This run uses the IHP SG13G2 PDK with a modified .lib file. The gates' delay, capacitance and power values were changed, so the results differ from those of the original IHP SG13G2. The other PDK files (.lef, .gds, wire RC) are unchanged.

`src/rtl/rf_wport_ctrl.sv`:
```
// Purpose : shares the single register-file write port between requester A (core
//           writeback) and requester B (load-return / SoC test). It also sequences
//           a hardware clear of x1..x(2^AW-1), because the file itself has no reset.
// Latency : one cycle. A transfer accepted at edge N is driven on rfwr/rfrd/rfD
//           during cycle N+1.
// Backpressure: valid/ready per requester. The readies are combinational in IDLE.
//           A has priority unless B has been denied STARVE consecutive cycles.
//           Both readies are low during a clear sweep and while reset is asserted.
//
// Ports:
//   clk, rst               clock and asynchronous active-low reset
//   clr_start / clr_busy   clear-sweep request (sampled in IDLE) and sweep-running flag
//   a_valid/a_ready/a_rd/a_d   requester A handshake, index and data
//   b_valid/b_ready/b_rd/b_d   requester B handshake, index and data
//   rfwr/rfrd/rfD          registered write enable, index and data to the register file
module rf_wport_ctrl #(
  parameter int AW     = 5,
  parameter int DW     = 32,
  parameter int STARVE = 4    // legal range 1..15
) (
  input  logic          clk,
  input  logic          rst,
  input  logic          clr_start,
  output logic          clr_busy,
  input  logic          a_valid,
  output logic          a_ready,
  input  logic [AW-1:0] a_rd,
  input  logic [DW-1:0] a_d,
  input  logic          b_valid,
  output logic          b_ready,
  input  logic [AW-1:0] b_rd,
  input  logic [DW-1:0] b_d,
  output logic          rfwr,
  output logic [AW-1:0] rfrd,
  output logic [DW-1:0] rfD
);

  typedef enum logic {ST_IDLE = 1'b0, ST_CLEAR = 1'b1} state_t;

  localparam logic [AW-1:0] FIRST_IDX = {{(AW-1){1'b0}}, 1'b1};
  localparam logic [AW-1:0] LAST_IDX  = {AW{1'b1}};
  localparam logic [3:0]    STARVE_C  = 4'(STARVE);

  state_t        r_state;
  logic [AW-1:0] r_idx;
  logic [3:0]    r_cnt;
  logic          r_rfwr;
  logic [AW-1:0] r_rfrd;
  logic [DW-1:0] r_rfD;

  logic          w_idle;
  logic          w_starved;
  logic          w_a_ready;
  logic          w_b_ready;
  logic          w_a_xfer;
  logic          w_b_xfer;
  logic [AW-1:0] w_sel_rd;
  logic [DW-1:0] w_sel_d;

  assign w_idle    = (r_state == ST_IDLE);
  assign w_starved = (r_cnt == STARVE_C);

  // rst is folded in so the readies read 0 while reset is held, even though the
  // state register already sits at IDLE. A pending clr_start blocks both requesters.
  assign w_a_ready = rst & w_idle & ~clr_start & ~w_starved;
  assign w_b_ready = rst & w_idle & ~clr_start & (w_starved | ~a_valid);

  // The ready terms are mutually exclusive whenever A is valid, so at most one
  // transfer can happen per cycle.
  assign w_a_xfer = a_valid & w_a_ready;
  assign w_b_xfer = b_valid & w_b_ready;
  assign w_sel_rd = w_b_xfer ? b_rd : a_rd;
  assign w_sel_d  = w_b_xfer ? b_d  : a_d;

  always_ff @(posedge clk or negedge rst) begin
    if (!rst) begin
      r_state <= ST_IDLE;
      r_idx   <= FIRST_IDX;
      r_cnt   <= 4'd0;
      r_rfwr  <= 1'b0;
      r_rfrd  <= '0;
      r_rfD   <= '0;
    end else if (r_state == ST_CLEAR) begin
      // Sweep: one zero write per edge. The starve counter is frozen here.
      r_rfwr <= 1'b1;
      r_rfrd <= r_idx;
      r_rfD  <= '0;
      if (r_idx == LAST_IDX) begin
        r_state <= ST_IDLE;
        r_idx   <= FIRST_IDX;
      end else begin
        r_idx <= r_idx + 1'b1;
      end
    end else begin
      // A write to x0 completes its handshake but never asserts the write enable.
      if (w_a_xfer || w_b_xfer) begin
        r_rfwr <= (w_sel_rd != '0);
        r_rfrd <= w_sel_rd;
        r_rfD  <= w_sel_d;
      end else begin
        r_rfwr <= 1'b0;
      end

      // Count consecutive denied B cycles and saturate at STARVE.
      if (!b_valid || w_b_xfer) begin
        r_cnt <= 4'd0;
      end else if (!w_starved) begin
        r_cnt <= r_cnt + 4'd1;
      end

      if (clr_start) begin
        r_state <= ST_CLEAR;
        r_idx   <= FIRST_IDX;
      end
    end
  end

  assign clr_busy = (r_state == ST_CLEAR);
  assign a_ready  = w_a_ready;
  assign b_ready  = w_b_ready;
  assign rfwr     = r_rfwr;
  assign rfrd     = r_rfrd;
  assign rfD      = r_rfD;

endmodule

```
`config.mk`:
```
export PLATFORM = ihp-sg13g2
export DESIGN_NAME = rf_wport_ctrl
export DESIGN_NICKNAME = d
export VERILOG_FILES = /design/src/rtl/rf_wport_ctrl.sv
export SDC_FILE = /design/constraint.sdc
export NUM_CORES = 1
export LEC_CHECK = 0
export ABC_AREA = 1
export BUFFER_PORTS_ARGS = -buffer_cell sg13g2_buf_4
export CAP_MARGIN = 20
export CORE_MARGIN = 20
export CORE_UTILIZATION = 33
export CTS_CLUSTER_DIAMETER = 50
export DETAILED_ROUTE_END_ITERATION = 16
export LIB_FILES = /design/modified/sg13g2_stdcell_typ_1p20V_25C.lib
export PLACE_DENSITY = 0.66
export REMOVE_ABC_BUFFERS = 1
export SKIP_CTS_REPAIR_TIMING = 1
export SYNTH_ARGS = -nofsm -noshare
export SYNTH_HDL_FRONTEND = slang
export SYNTH_SLANG_ARGS = --single-unit
```
`constraint.sdc`:
```
create_clock -name clk -period 2.6 [get_ports clk]
set_input_delay 0 -clock clk [delete_from_list [all_inputs] [get_ports clk]]
set_output_delay 0 -clock clk [all_outputs]
set_load 0.05 [all_outputs]
```
`ihp-sg13g2_excerpts/config.mk`:
```
# Some lines of ihp-sg13g2/config.mk
# The design's config.mk overrides what is set with ?=.
export DONT_USE_CELLS += \
sg13g2_lgcp_1 \
sg13g2_sighold \
sg13g2_slgcp_1 \
sg13g2_dfrbp_2
export MIN_ROUTING_LAYER    ?= Metal2
export MAX_ROUTING_LAYER    ?= Metal5
```
`ihp-sg13g2_excerpts/tech.lef`:
```
# Some lines of ihp-sg13g2/lef/sg13g2_tech.lef
LAYER Metal2
  TYPE ROUTING ;
  DIRECTION VERTICAL ;
  PITCH 0.48 ;
  WIDTH 0.20 ;
END Metal2
LAYER Metal3
  TYPE ROUTING ;
  DIRECTION HORIZONTAL ;
  PITCH 0.42 ;
  WIDTH 0.20 ;
END Metal3
LAYER Metal4
  TYPE ROUTING ;
  DIRECTION VERTICAL ;
  PITCH 0.48 ;
  WIDTH 0.20 ;
END Metal4
LAYER Metal5
  TYPE ROUTING ;
  DIRECTION HORIZONTAL ;
  PITCH 0.42 ;
  WIDTH 0.20 ;
END Metal5
# Some lines of ihp-sg13g2/lef/sg13g2_stdcell.lef
SITE CoreSite
  CLASS CORE ;
  SIZE 0.48 BY 3.78 ;
END CoreSite
```
`ihp-sg13g2_excerpts/setRC.tcl`:
```
# Some lines of ihp-sg13g2/setRC.tcl
# kohm/um and pF/um, for estimates until the routed wires are extracted.
set_layer_rc -layer Metal2 -resistance 2.53519E-03 -capacitance 1.69121E-04
set_layer_rc -layer Metal3 -resistance 1.54329E-03 -capacitance 1.82832E-04
set_layer_rc -layer Metal4 -resistance 6.31424E-04 -capacitance 1.66454E-04
set_layer_rc -layer Metal5 -resistance 6.84051E-04 -capacitance 8.57431E-05
set_wire_rc -signal -resistance 2.07259E-03 -capacitance 1.73072E-04
set_wire_rc -clock -resistance 2.48603E-03 -capacitance 1.44812E-04
```
`ihp-sg13g2_excerpts/modified/cells.lib`:
```
/* modified .lib (not the original values) */
/* An excerpt, not the whole library; the values are the modified ones that the flow read. Cells:
   for some kinds of gate, the type with the most total area after synthesis of run 1. Some cells of
   the worst setup path after layout of run 1 are included. Some of that path's arcs have their
   delay table, with only the index points near the path's slews and loads. Further tables are
   examples, with their first few index points only. Other cells, attributes and tables are omitted.
   */
/* /design/modified/sg13g2_stdcell_typ_1p20V_25C.lib (modified) */
library (sg13g2_stdcell_typ_1p20V_25C) {
  delay_model : table_lookup;
  capacitive_load_unit (1,pf);
  leakage_power_unit : "1pW";
  time_unit : "1ns";
  voltage_unit : "1V";
  nom_voltage : 1.2;
  power_lut_template (POWER_7x7ds1) {
    variable_1 : input_transition_time;
    variable_2 : total_output_net_capacitance;
  }
  lu_table_template (TIMING_DELAY_7x7ds1) {
    variable_1 : input_net_transition;
    variable_2 : total_output_net_capacitance;
  }
  power_lut_template (passive_POWER_7x1ds1) {
    variable_1 : input_transition_time;
  }
  cell (sg13g2_a21oi_1) {
    area : 9.072;
    cell_leakage_power : 87.0025;
    pin (Y) {
      direction : "output";
      function : "!((A1*A2)+B1)";
      timing () {
        related_pin : "A1";
        timing_sense : negative_unate;
        timing_type : combinational;
        cell_rise (TIMING_DELAY_7x7ds1) {
          index_1 ("0.0186, 0.0966, 0.174");
          index_2 ("0.001, 0.0234");
          values ( \
            "0.0304916, 0.116157", \
            "0.0472211, 0.137255", \
            "0.0563788, 0.154994" \
          );
        }
      }
    }
    pin (A1) {
      direction : "input";
      capacitance : 0.00322489;
    }
    pin (A2) {
      direction : "input";
      capacitance : 0.00326295;
    }
    pin (B1) {
      direction : "input";
      capacitance : 0.00307977;
    }
  }
  cell (sg13g2_buf_16) {
    area : 45.36;
    cell_leakage_power : 1316.12;
    pin (X) {
      direction : "output";
      function : "A";
    }
    pin (A) {
      direction : "input";
      capacitance : 0.0138104;
    }
  }
  cell (sg13g2_dfrbpq_1) {
    area : 48.9888;
    cell_leakage_power : 474.78;
    pin (Q) {
      direction : "output";
      function : "IQ";
      timing () {
        related_pin : "CLK";
        timing_sense : non_unate;
        timing_type : rising_edge;
        cell_rise (TIMING_DELAY_7x7ds1) {
          index_1 ("0.0186, 0.0966");
          index_2 ("0.001, 0.0234, 0.039");
          values ( \
            "0.171943, 0.243712, 0.291359", \
            "0.213271, 0.285672, 0.333447" \
          );
        }
      }
    }
    pin (CLK) {
      direction : "input";
      capacitance : 0.00246502;
      internal_power () {
        rise_power (passive_POWER_7x1ds1) {
          index_1 ("0.0186, 0.0966");
          values ( \
            "0.00839557, 0.00810198" \
          );
        }
      }
    }
    pin (D) {
      direction : "input";
      capacitance : 0.00126346;
    }
    pin (RESET_B) {
      direction : "input";
      capacitance : 0.00452713;
    }
    ff (IQ,IQN) {
      clear : "RESET_B'";
      clocked_on : "CLK";
      next_state : "D";
    }
  }
  cell (sg13g2_dlygate4sd3_1) {
    area : 16.3296;
    pin (X) {
      direction : "output";
      function : "A";
      timing () {
        related_pin : "A";
        timing_sense : positive_unate;
        timing_type : combinational;
        cell_rise (TIMING_DELAY_7x7ds1) {
          index_1 ("0.0186, 0.0966");
          index_2 ("0.001, 0.0234");
          values ( \
            "0.345051, 0.422955", \
            "0.385669, 0.463611" \
          );
        }
      }
    }
    pin (A) {
      direction : "input";
      capacitance : 0.00121642;
    }
  }
  cell (sg13g2_inv_1) {
    area : 5.4432;
    cell_leakage_power : 67.4134;
    pin (Y) {
      direction : "output";
      function : "!(A)";
    }
    pin (A) {
      direction : "input";
      capacitance : 0.00301082;
    }
  }
  cell (sg13g2_inv_2) {
    area : 7.2576;
    pin (Y) {
      direction : "output";
      function : "!(A)";
      timing () {
        related_pin : "A";
        timing_sense : negative_unate;
        timing_type : combinational;
        cell_fall (TIMING_DELAY_7x7ds1) {
          index_1 ("0.0186, 0.0966");
          index_2 ("0.001, 0.0468");
          values ( \
            "0.0160916, 0.0666502", \
            "0.0318228, 0.109042" \
          );
        }
      }
    }
    pin (A) {
      direction : "input";
      capacitance : 0.00595862;
    }
  }
  cell (sg13g2_nand2_1) {
    area : 7.2576;
    cell_leakage_power : 74.746;
    pin (Y) {
      direction : "output";
      function : "!(A*B)";
      timing () {
        related_pin : "A";
        timing_sense : negative_unate;
        timing_type : combinational;
        cell_fall (TIMING_DELAY_7x7ds1) {
          index_1 ("0.0186, 0.0966");
          index_2 ("0.001, 0.0234");
          values ( \
            "0.0189941, 0.0782095", \
            "0.0333467, 0.104327" \
          );
        }
      }
      internal_power () {
        related_pin : "B";
        rise_power (POWER_7x7ds1) {
          index_1 ("0.0186, 0.0966");
          index_2 ("0.001, 0.0234");
          values ( \
            "0.00130434, 0.001403", \
            "0.00120234, 0.00131197" \
          );
        }
      }
    }
    pin (A) {
      direction : "input";
      capacitance : 0.00253962;
    }
    pin (B) {
      direction : "input";
      capacitance : 0.00262075;
    }
  }
  cell (sg13g2_nor2_1) {
    area : 7.2576;
    pin (Y) {
      direction : "output";
      function : "!(A+B)";
      timing () {
        related_pin : "B";
        timing_sense : negative_unate;
        timing_type : combinational;
        cell_rise (TIMING_DELAY_7x7ds1) {
          index_1 ("0.0186, 0.0966");
          index_2 ("0.001, 0.0234");
          values ( \
            "0.0258739, 0.122555", \
            "0.0425724, 0.148327" \
          );
        }
      }
    }
    pin (A) {
      direction : "input";
      capacitance : 0.00346638;
    }
    pin (B) {
      direction : "input";
      capacitance : 0.00332773;
    }
  }
  cell (sg13g2_nor2_2) {
    area : 10.8864;
    cell_leakage_power : 255.426;
    pin (Y) {
      direction : "output";
      function : "!(A+B)";
    }
    pin (A) {
      direction : "input";
      capacitance : 0.00661578;
    }
    pin (B) {
      direction : "input";
      capacitance : 0.00638892;
    }
  }
  cell (sg13g2_o21ai_1) {
    area : 9.072;
    cell_leakage_power : 113.976;
    pin (Y) {
      direction : "output";
      function : "!((A1+A2)*B1)";
      timing () {
        related_pin : "A2";
        timing_sense : negative_unate;
        timing_type : combinational;
        cell_fall (TIMING_DELAY_7x7ds1) {
          index_1 ("0.0966, 0.174");
          index_2 ("0.001, 0.0234, 0.039");
          values ( \
            "0.038165, 0.102932, 0.142592", \
            "0.0459155, 0.120568, 0.162107" \
          );
        }
      }
      internal_power () {
        related_pin : "B1";
        rise_power (POWER_7x7ds1) {
          index_1 ("0.0186, 0.0966");
          index_2 ("0.001, 0.0234, 0.039");
          values ( \
            "0.00101842, 0.00132726, 0.00132267", \
            "0.000926194, 0.00118532, 0.00120876" \
          );
        }
      }
    }
    pin (A1) {
      direction : "input";
      capacitance : 0.00293325;
    }
    pin (A2) {
      direction : "input";
      capacitance : 0.00290632;
    }
    pin (B1) {
      direction : "input";
      capacitance : 0.00279238;
    }
  }
  cell (sg13g2_or2_1) {
    area : 9.072;
    cell_leakage_power : 130.98;
    pin (X) {
      direction : "output";
      function : "(A+B)";
      timing () {
        related_pin : "A";
        timing_sense : positive_unate;
        timing_type : combinational;
        cell_rise (TIMING_DELAY_7x7ds1) {
          index_1 ("0.0186, 0.0966");
          index_2 ("0.001, 0.0234, 0.039");
          values ( \
            "0.0360747, 0.0782982, 0.106095", \
            "0.0598595, 0.102418, 0.130249" \
          );
        }
      }
    }
    pin (A) {
      direction : "input";
      capacitance : 0.00274031;
    }
    pin (B) {
      direction : "input";
      capacitance : 0.0025498;
    }
  }
}
```
# results with the modified .lib
### Word-level counts from Yosys, hierarchy flattened

Cells that the tools add are included.

| cells by class | value |
|---|---|
| reduce and logical (&&, ||, !) cells | 7 |
| add/subtract/negate cells | 2 |
| bitwise gates (word level) | 11 |
| multiplexer cells | 16 |
| equality and inequality tests | 3 |

Operators with widths:

| kind | count |
|---|---|
| two-way mux 32 bit | 3 |
| two-way mux 5 bit | 6 |
| two-way mux 4 bit | 2 |
| bitwise AND 1 bit | 6 |
| adder 5 x 1 -> 5 bit (second input constant) | 1 |
| == test 5 bit (second input constant) | 1 |
| two-way mux 1 bit | 5 |
| nonzero test 5 bit | 1 |
| adder 4 x 1 -> 4 bit (second input constant) | 1 |
| == test 4 x 3 -> 1 bit (second input constant) | 1 |
| inverter 1 bit | 4 |
| nonzero test 2 bit | 2 |
| logical OR 1 bit | 2 |
| != test 2 x 1 -> 1 bit (second input constant) | 1 |
| AND reduction 2 bit | 1 |
| logical NOT 1 bit | 1 |
| bitwise OR 1 bit | 1 |

| word-level totals | value |
|---|---|
| flip-flop bits (word level) | 48 |
| bits of input ports | 79 |
| output and inout port bits | 41 |
| word-level logic and storage cells | 45 |

### Longest topological paths before layout

Gate-level depths: netlist of run 1.

| depth | value |
|---|---|
| depth in word-level cells | 9 |
| depth in mapped cells | 11 |
| depth with buffers taken out | 10 |

### Least setup slack after synthesis of run 1

No wires, ideal clock.

| timing | value |
|---|---|
| path type | reg-to-reg |
| start point | register r_state (netlist: clr_busy) |
| end point | register r_rfD[22] (netlist: rfD[22]) |
| data arrival time | 0.942 ns |
| cell stages (with the launch flop) | 11 |
| required time | 2.469 ns |
| slack | 1.527 ns |
| path buffers | 2 |
| cell sequence | dfrbpq_1 -> buf_16 -> inv_8 -> nand2_2 -> nor2b_2 -> inv_1 -> a21oi_2 -> nor2_2 -> buf_8 -> nand2_1 -> o21ai_1 |

| on the way | value |
|---|---|
| word-level cells in the longest chain between the ends | 8 |

Ends and longest elaborated chain:

| item | line | text |
|---|---|---|
| start, declared | 44 | `state_t r_state;` |
| start signal, assigned | 77 | `r_state <= ST_IDLE;` |
| start signal, assigned | 89 | `r_state <= ST_IDLE;` |
| start signal, assigned | 112 | `r_state <= ST_CLEAR;` |
| inverter 1 bit (no source line) | n/a |  |
| bitwise AND 1 bit (2 in series) | 65, 66 |  |
| bitwise AND 1 bit | 66 | `assign w_b_ready = rst & w_idle & ~clr_start & (w_starved \| ~a_valid);` |
| bitwise AND 1 bit | 71 | `assign w_b_xfer = b_valid & w_b_ready;` |
| two-way mux 32 bit | 73 | `assign w_sel_d = w_b_xfer ? b_d : a_d;` |
| two-way mux 32 bit | 96 | `if (w_a_xfer \|\| w_b_xfer) begin` |
| two-way mux 32 bit | 83 | `end else if (r_state == ST_CLEAR) begin` |
| end signal, assigned | 99 | `r_rfD <= w_sel_d;` |
| end, declared | 49 | `logic [DW-1:0] r_rfD;` |

Several ways; a longest one is shown, not always the timed one. The select of a mux whose other input is x is not followed.
A chain may end at the register's enable or synchronous reset.

### Worst setup path in the final report of run 1

| timing | value |
|---|---|
| start point | register r_cnt[2] |
| end point | register r_rfD[18] (netlist: rfD[18]) |

| on the way | value |
|---|---|
| word-level cells in the longest chain between the ends | 7 |

Ends and longest elaborated chain:

| item | line | text |
|---|---|---|
| start, declared | 46 | `logic [3:0] r_cnt;` |
| start signal, assigned | 108 | `r_cnt <= r_cnt + 4'd1;` |
| == test 4 x 3 -> 1 bit (*) | 61 | `assign w_starved = (r_cnt == STARVE_C);` |
| bitwise OR 1 bit | 66 |  |
| bitwise AND 1 bit | 66 |  |
| bitwise AND 1 bit | 71 |  |
| two-way mux 32 bit | 73 |  |
| two-way mux 32 bit | 96 |  |
| two-way mux 32 bit | 83 |  |

Every way passes the cells marked *; elsewhere a longest branch is shown, timed or not. The select of a mux whose other input is x is not followed.

### Cells and area after synthesis of run 1, for the excerpt's cell types

Instances and area:

| library cell | count | area (um^2) |
|---|---|---|
| dfrbpq_1 | 48 | 2351.5 |
| o21ai_1 | 76 | 689.5 |
| nand2_1 | 58 | 420.9 |
| buf_16 | 7 | 317.5 |
| nor2_2 | 23 | 250.4 |
| nor2_1 | 21 | 152.4 |
| inv_1 | 23 | 125.2 |
| a21oi_1 | 7 | 63.5 |
| or2_1 | 1 | 9.1 |
| inv_2 | 1 | 7.3 |
| types not in the excerpt (13) | 30 | 386.4 |
| total | 295 | 4773.6 |

### Slew, load and delay along the final worst setup path of run 1

Loads are pin plus wire capacitance. Wire resistance can move a delay away from a plain table lookup.

| launch | value |
|---|---|
| path type | reg-to-reg |
| clock arrival at the launching flip-flop | 0.2256 ns |

Arc by arc:

| library cell | pins | edges | wire delay to the input (ns) | input transition (ns) | load capacitance (pF) | arc delay (ns) | output arrival (ns) |
|---|---|---|---|---|---|---|---|
| dfrbpq_1 | CLK -> Q | rise -> rise | 0.0000 | 0.0451 | 0.0110 | 0.2182 | 0.4438 |
| inv_2 | A -> Y | rise -> fall | 0.0001 | 0.0594 | 0.0077 | 0.0337 | 0.4776 |
| nor2_1 | B -> Y | fall -> rise | 0.0000 | 0.0224 | 0.0045 | 0.0420 | 0.5197 |
| nand2_1 | A -> Y | rise -> fall | 0.0000 | 0.0420 | 0.0093 | 0.0466 | 0.5663 |
| nand2_1 | A -> Y | fall -> rise | 0.0000 | 0.0415 | 0.0129 | 0.0417 | 0.6080 |
| buf_1 | A -> X | rise -> rise | 0.0001 | 0.0402 | 0.0324 | 0.1497 | 0.7578 |
| buf_1 | A -> X | rise -> rise | 0.0002 | 0.1376 | 0.0428 | 0.2143 | 0.9723 |
| buf_1 | A -> X | rise -> rise | 0.0012 | 0.1798 | 0.0338 | 0.2009 | 1.1745 |
| buf_1 | A -> X | rise -> rise | 0.0002 | 0.1440 | 0.0370 | 0.2000 | 1.3746 |
| o21ai_1 | A2 -> Y | rise -> fall | 0.0004 | 0.1563 | 0.0090 | 0.0699 | 1.4449 |
| o21ai_1 | A2 -> Y | fall -> rise | 0.0001 | 0.0507 | 0.0036 | 0.0544 | 1.4994 |
| dlygate4sd3_1 | A -> X | rise -> rise | 0.0000 | 0.0459 | 0.0071 | 0.3804 | 1.8798 |

| end of the path | value |
|---|---|
| data arrival time | 1.8800 ns |
| required time | 2.6900 ns |
| slack | 0.8100 ns |

# results with the modified .lib
==> results.json, run 1 <==
{
  "fin_area_um2": 7550,
  "syn_avg_cell_area_um2": 16.2,
  "path_delay_family": "buffers and inverters",
  "critPathMaxFanout": 8,
  "tap-cell-count": 0,
  "fin_util_pct": 53.7,
  "timing.fmax_ghz": 0.559,
  "dp.cells": 427,
  "cap_viol_max_count": 0,
  "outcome": "finished clean",
  "avgRoutedWirePerCell_um": 26.1,
  "slew_violations": 0,
  "rows": 31,
  "rsz0062_at_grt": "no",
  "period_needed_ns": 1.79,
  "grt_pass1_vias": 2576,
  "netlist_instances": 295,
  "die_w_um": 160,
  "arrival_ns": 1.88,
  "setup_viol": 0,
  "insertion_delay_ns": 0.23,
  "setup.worst_path.start_class": "flip-flop",
  "p_leak_uw": 0.579,
  "antenna_found_initial": 0,
  "final_antenna_net_count": 0,
  "crit_path_cell_trace": "inv_2, nor2_1, nand2_1, nand2_1, buf_1, buf_1, buf_1, buf_1, o21ai_1, o21ai_1, dlygate4sd3_1",
  "num_io_pins": 120,
  "grt_pass1_wl_mm": 17.9,
  "max_stage_delay_ns": 0.38,
  "cts_buffers": 9,
  "grt_max_degree": 9,
  "die-height_um": 160,
  "fanout_violations": 0,
  "dieArea_um2": 25700,
  "drc": 0,
  "hold_class": "input port to flip-flop",
  "worst_ep_required_time_ns": 2.69,
  "gp_congestion": 0.559,
  "clock_sinks": 48,
  "powerDensity_nw_per_um2": 263,
  "crit_slowest_cell": "dlygate4sd3_1",
  "hpwl_mm": 10.0,
  "syn_area_um2": 4770,
  "max_slew_margin_pct": 89.4,
  "cpMostUsedCell": "buf_1",
  "initial_core_util_pct": 33.9,
  "ys_types": 23,
  "drt_wl_total_mm": 13.3,
  "vdd_drop_max_mv": 2.90,
  "portBuffers": 119,
  "postPlaceCellArea_um2": 6230,
  "final_nets": 590,
  "setup_tns_ns": 0,
  "finalHoldViolCount": 0,
  "cts_max_level": 3,
  "cts_root_buf": "buf_4",
  "via_per_inst": 5.26,
  "clock_skew_ns": 0.00466,
  "clk_pin_slew_ns": 0.05,
  "metal2_length_mm": 7.43,
  "grt_overflow": 0,
  "syn2layout_area_growth_pct": 58.2,
  "ys_seq_elements": 48,
  "yosys_warnings": 1,
  "endpoint_kind": "flip-flop",
  "fin_crit_sh_pct": 68.8,
  "metal3_length_mm": 5.73,
  "path_buf_inv": 6,
  "worstMarginPinSlew_ns": 0.266,
  "timing.hold.ws_ns": 0.0157,
  "worst-setup-path-type": "flip-flop to flip-flop",
  "cts_tree": "built",
  "drive_gt1_share_pct": 30.8,
  "vias": 2676,
  "yosysSeqAreaShare_pct": 49.3,
  "metal4_length_um": 139,
  "drt_iter0_markers": 155,
  "dr.pass1.iters": 4,
  "coreArea_um2": 14100,
  "cts_buffer_depth": 2,
  "fin_cells": 509,
  "antenna_cells": 0,
  "track_usage_pct": 6.26
}
==> placed cells by master, fill, tap and decap left out <==
master and n:
a21oi_1 7, a21oi_2 1, a22oi_1 1, buf_1 29, buf_4 128, dfrbpq_1 48
dlygate4sd3_1 73, inv_1 23, inv_2 1, inv_8 1, nand2_1 58, nand2_2 2
nand2b_1 1, nand3_1 7, nand3b_1 1, nand4_1 3, nor2_1 21, nor2_2 23
nor2b_1 1, nor2b_2 1, nor3_1 2, o21ai_1 76, or2_1 1
==> where the power goes <==
group / internal (uW) / switching, uW
sequential: 929 / 62.6
combinational: 277 / 465
clock: 107 / 145
==> worst reg2reg max path, stage by stage (launching register included) <==
cell	delay (ns)
dfrbpq_1	0.22
inv_2	0.03
nor2_1	0.04
nand2_1	0.05
nand2_1	0.04
buf_1	0.15
buf_1	0.21
buf_1	0.20
buf_1	0.20
o21ai_1	0.07
o21ai_1	0.05
dlygate4sd3_1	0.38
==> metrics by stage <==
step | total power [uW] | worst slack [ns]
floorplan | 1370 | 0.863
global placement | 1650 | 1.31
detailed placement | 1660 | 1.23
CTS | 1920 | 1.23
global route | 2100 | 0.691
finish | 1990 | 0.810
==> cells by family after synthesis <==
logic type | after synthesis | share of synthesized area (%)
AND/OR/NAND/NOR | 121 | 21.2
AO/OA/AOI/OAI | 85 | 16.3
flip-flops | 48 | 49.3
buffers and inverters | 41 | 13.2
==> final timing paths <==
kind	end	start	cells past startpoint	slack [ns]
max	rfD[18]	r_cnt[2]	11	0.81
min	rfrd[3]	b_valid	4	0.02
max reg2reg	rfD[18]	r_cnt[2]	11	0.81
min reg2reg	rfD[24]	rfD[24]	2	0.28
max in group asynchronous	rfD[26]	rst	5	1.70
min in group asynchronous	r_idx[3]	rst	2	0.19
==> synthesized netlist by cell type <==
cell type / count / share of area (%)
buf_1: 3 / 0.46
inv_1: 23 / 2.6
nand3b_1: 1 / 0.27
nor2b_1: 1 / 0.19
nor2b_2: 1 / 0.27
nand2_1: 58 / 8.8
nor2_1: 21 / 3.2
nor3_1: 2 / 0.38
inv_8: 1 / 0.38
a21oi_1: 7 / 1.3
or2_1: 1 / 0.19
nand2b_1: 1 / 0.19
a22oi_1: 1 / 0.23
buf_16: 7 / 6.7
nand4_1: 3 / 0.68
dfrbpq_1: 48 / 49
o21ai_1: 76 / 14
inv_2: 1 / 0.15
nand3_1: 7 / 1.3
buf_8: 6 / 3.0
nand2_2: 2 / 0.46
a21oi_2: 1 / 0.30
nor2_2: 23 / 5.2
==> cell type report <==
cell class | count | area [um^2]
Clock buffer | 9 | 131
Fill cell | 781 | 6510
Inverter | 25 | 151
Multi-Input combinational cell | 206 | 1790
Sequential cell | 48 | 2350
Timing Repair Buffer | 221 | 3130
==> layer usage <==
| layer | part of all wire [%] | up-vias | global-route usage [%] |
|---|---|---|---|
| Metal1 | - | 1437 | - |
| Metal2 | 56 | 1204 | 15.2 |
| Metal3 | 43 | 35 | 10.4 |
| Metal4 | 1.0 | 0 | 0 |
| Metal5 | 0 | - | 0 |
==> sequential cells by signal (all words and copies together) (netlist names) <==
signal / flops
clr_busy: 1
r_cnt: 4
r_idx: 5
rfD: 32
rfrd: 5
rfwr: 1
Power figures use the tool's default switching activity.
==> run 2, diff against run 1 <==
==> constraint.sdc (replaced) <==
create_clock -name clk -period 1.65 [get_ports clk]
set_input_delay 0 -clock clk [delete_from_list [all_inputs] [get_ports clk]]
set_output_delay 0 -clock clk [all_outputs]
set_load 0.05 [all_outputs]
# results with the modified .lib
==> run 2 against run 1 <==
Via count increased by 0.37%. Utilization decreased by 0.090 points. Total power is 57% higher. Hold slack got worse by 0.015 ns. Critical path type is now input port to flip-flop. Critical endpoint is now rfD[17]. Largest cell class unchanged. Largest power group unchanged.
==> results.json, run 2 (synthesis gave the netlist of run 1 again) <==
{
  "setup_tns_ns": 0,
  "fin_util_pct": 53.6,
  "dieArea_um2": 25700,
  "drc": 0,
  "pre_cts_slack_ns": 0.359,
  "drt_iter0_markers": 126,
  "cts_root_buf": "buf_4",
  "portBuffers": 119,
  "setup.worst_path.start_class": "input port",
  "cts_buffers": 9,
  "final_nets": 589,
  "dr.pass1.iters": 4,
  "cts_max_level": 3,
  "rows": 31,
  "cap_viol_max_count": 0,
  "internal-power_uw": 2060,
  "hold_class": "input port to flip-flop",
  "antenna_cells": 0,
  "drive_gt1_share_pct": 31.3,
  "vdd_drop_max_mv": 4.97,
  "clock_sinks": 48,
  "num_io_pins": 120,
  "coreArea_um2": 14100,
  "final_common_cell": "buf_4",
  "hpwl_mm": 9.98,
  "critPathMaxFanout": 8,
  "vias": 2686,
  "initial_core_util_pct": 33.9,
  "cts_buffer_depth": 2,
  "fanout_violations": 0,
  "worst-setup-path-type": "input port to flip-flop",
  "setup_viol": 0,
  "slew_violations": 0,
  "worstMarginPinSlew_ns": 0.231,
  "path_buf_inv": 6,
  "grt_max_degree": 9,
  "setup_slack_ns": 0.0881,
  "endpoint_kind": "flip-flop",
  "grt_pass1_vias": 2539,
  "comb_power_share_pct": 36.9,
  "finalHoldViolCount": 0,
  "crit_path_cell_trace": "dlygate4sd3_1, buf_4, inv_1, nand2_2, nor2b_2, nand3_1, buf_2, buf_2, nor2_2, o21ai_1, dlygate4sd3_1",
  "via_per_inst": 5.29,
  "powerDensity_nw_per_um2": 414,
  "path_delay_family": "buffers and inverters",
  "grt_pass1_wl_mm": 17.7,
  "worst_ep_required_time_ns": 1.74,
  "p_sw_uw": 1060,
  "clock_skew_ns": 0.00575,
  "crit_slowest_cell": "dlygate4sd3_1",
  "swShare_pct": 34.1,
  "clk_pin_slew_ns": 0.05,
  "power_frac_seq_pct": 49.9,
  "antenna_found_initial": 0,
  "p_leak_uw": 0.578,
  "die_w_um": 160,
  "timing.hold.ws_ns": 0.000752,
  "period_needed_ns": 1.56,
  "clock_power_share_pct": 13.2,
  "tap-cell-count": 0,
  "insertion_delay_ns": 0.22,
  "syn2layout_area_growth_pct": 58.0,
  "postPlaceCellArea_um2": 6230,
  "outcome": "finished clean",
  "max_slew_margin_pct": 90.8,
  "grt_overflow": 0,
  "drt_wl_total_mm": 13.2,
  "fin_area_um2": 7540,
  "avgRoutedWirePerCell_um": 25.9,
  "track_usage_pct": 6.15,
  "timing.fmax_ghz": 0.640,
  "largest_reg_flops": 32,
  "cts_tree": "built",
  "final_antenna_net_count": 0,
  "fin_crit_sh_pct": 94.7,
  "arrival_ns": 1.65,
  "die-height_um": 160,
  "max_stage_delay_ns": 0.37,
  "gp_congestion": 0.557,
  "final_cell_mix": "buf_4 (128), o21ai_1 (76), dlygate4sd3_1 (72)"
}
[run 2: cell count changes in the layout (fill, tap and decap cells not counted), sizes merged]
cell and change:
dlygate4sd3 -1
[run 2: worst reg2reg max path, stage by stage (launching register included)]
cell	delay [ns]
dfrbpq_1	0.25
inv_8	0.04
nand2_2	0.05
nor2b_2	0.07
nand3_1	0.20
buf_2	0.21
buf_2	0.16
nor2_2	0.05
o21ai_1	0.04
dlygate4sd3_1	0.37
[run 2: final timing paths]
path	to	depth (start not counted)	slack, ns	start
hold reg to reg	rfD[15]	2	0.28	rfD[15]
hold / removal	rfrd[1]	5	0.0008	b_rd[1]
setup reg to reg	rfD[17]	9	0.10	clr_busy
max in group asynchronous	rfD[26]	5	0.52	rst
min in group asynchronous	rfD[25]	2	0.37	rst
setup / recovery	rfD[17]	11	0.09	clr_start
[run 2: power by group through the flow]
stage	Sequential [uW]	Clock (uW)	Combinational, uW
after global routing	1580	466	1260
after CTS	1560	429	1050
after global placement	1570	0	1030
after floorplan	1800	0	354
final	1560	413	1150
after detailed placement	1580	0	1040
[run 2: per-stage QoR]
stage | cells | power [uW]
CTS | 436 | 3040
floorplan | 279 | 2160
global route | 508 | 3300
global placement | 427 | 2600
detailed placement | 427 | 2620
finish | 508 | 3120
[run 2: routing by layer]
layer	vias to the layer above	part of all wire, %	wire (um)	global-route usage [%]
Metal1	1433	-	-	-
Metal2	1212	55	7180	14.8
Metal3	41	44	5810	10.3
Metal4	0	1.4	179	0
Metal5	-	0	0	0
[run 2: cell type report]
class | count | area, um^2
clock buffers | 9 | 131
inverters | 25 | 151
multi-input cells | 206 | 1790
repair buffers | 220 | 3120
fillers | 786 | 6520
flip-flops and latches | 48 | 2350
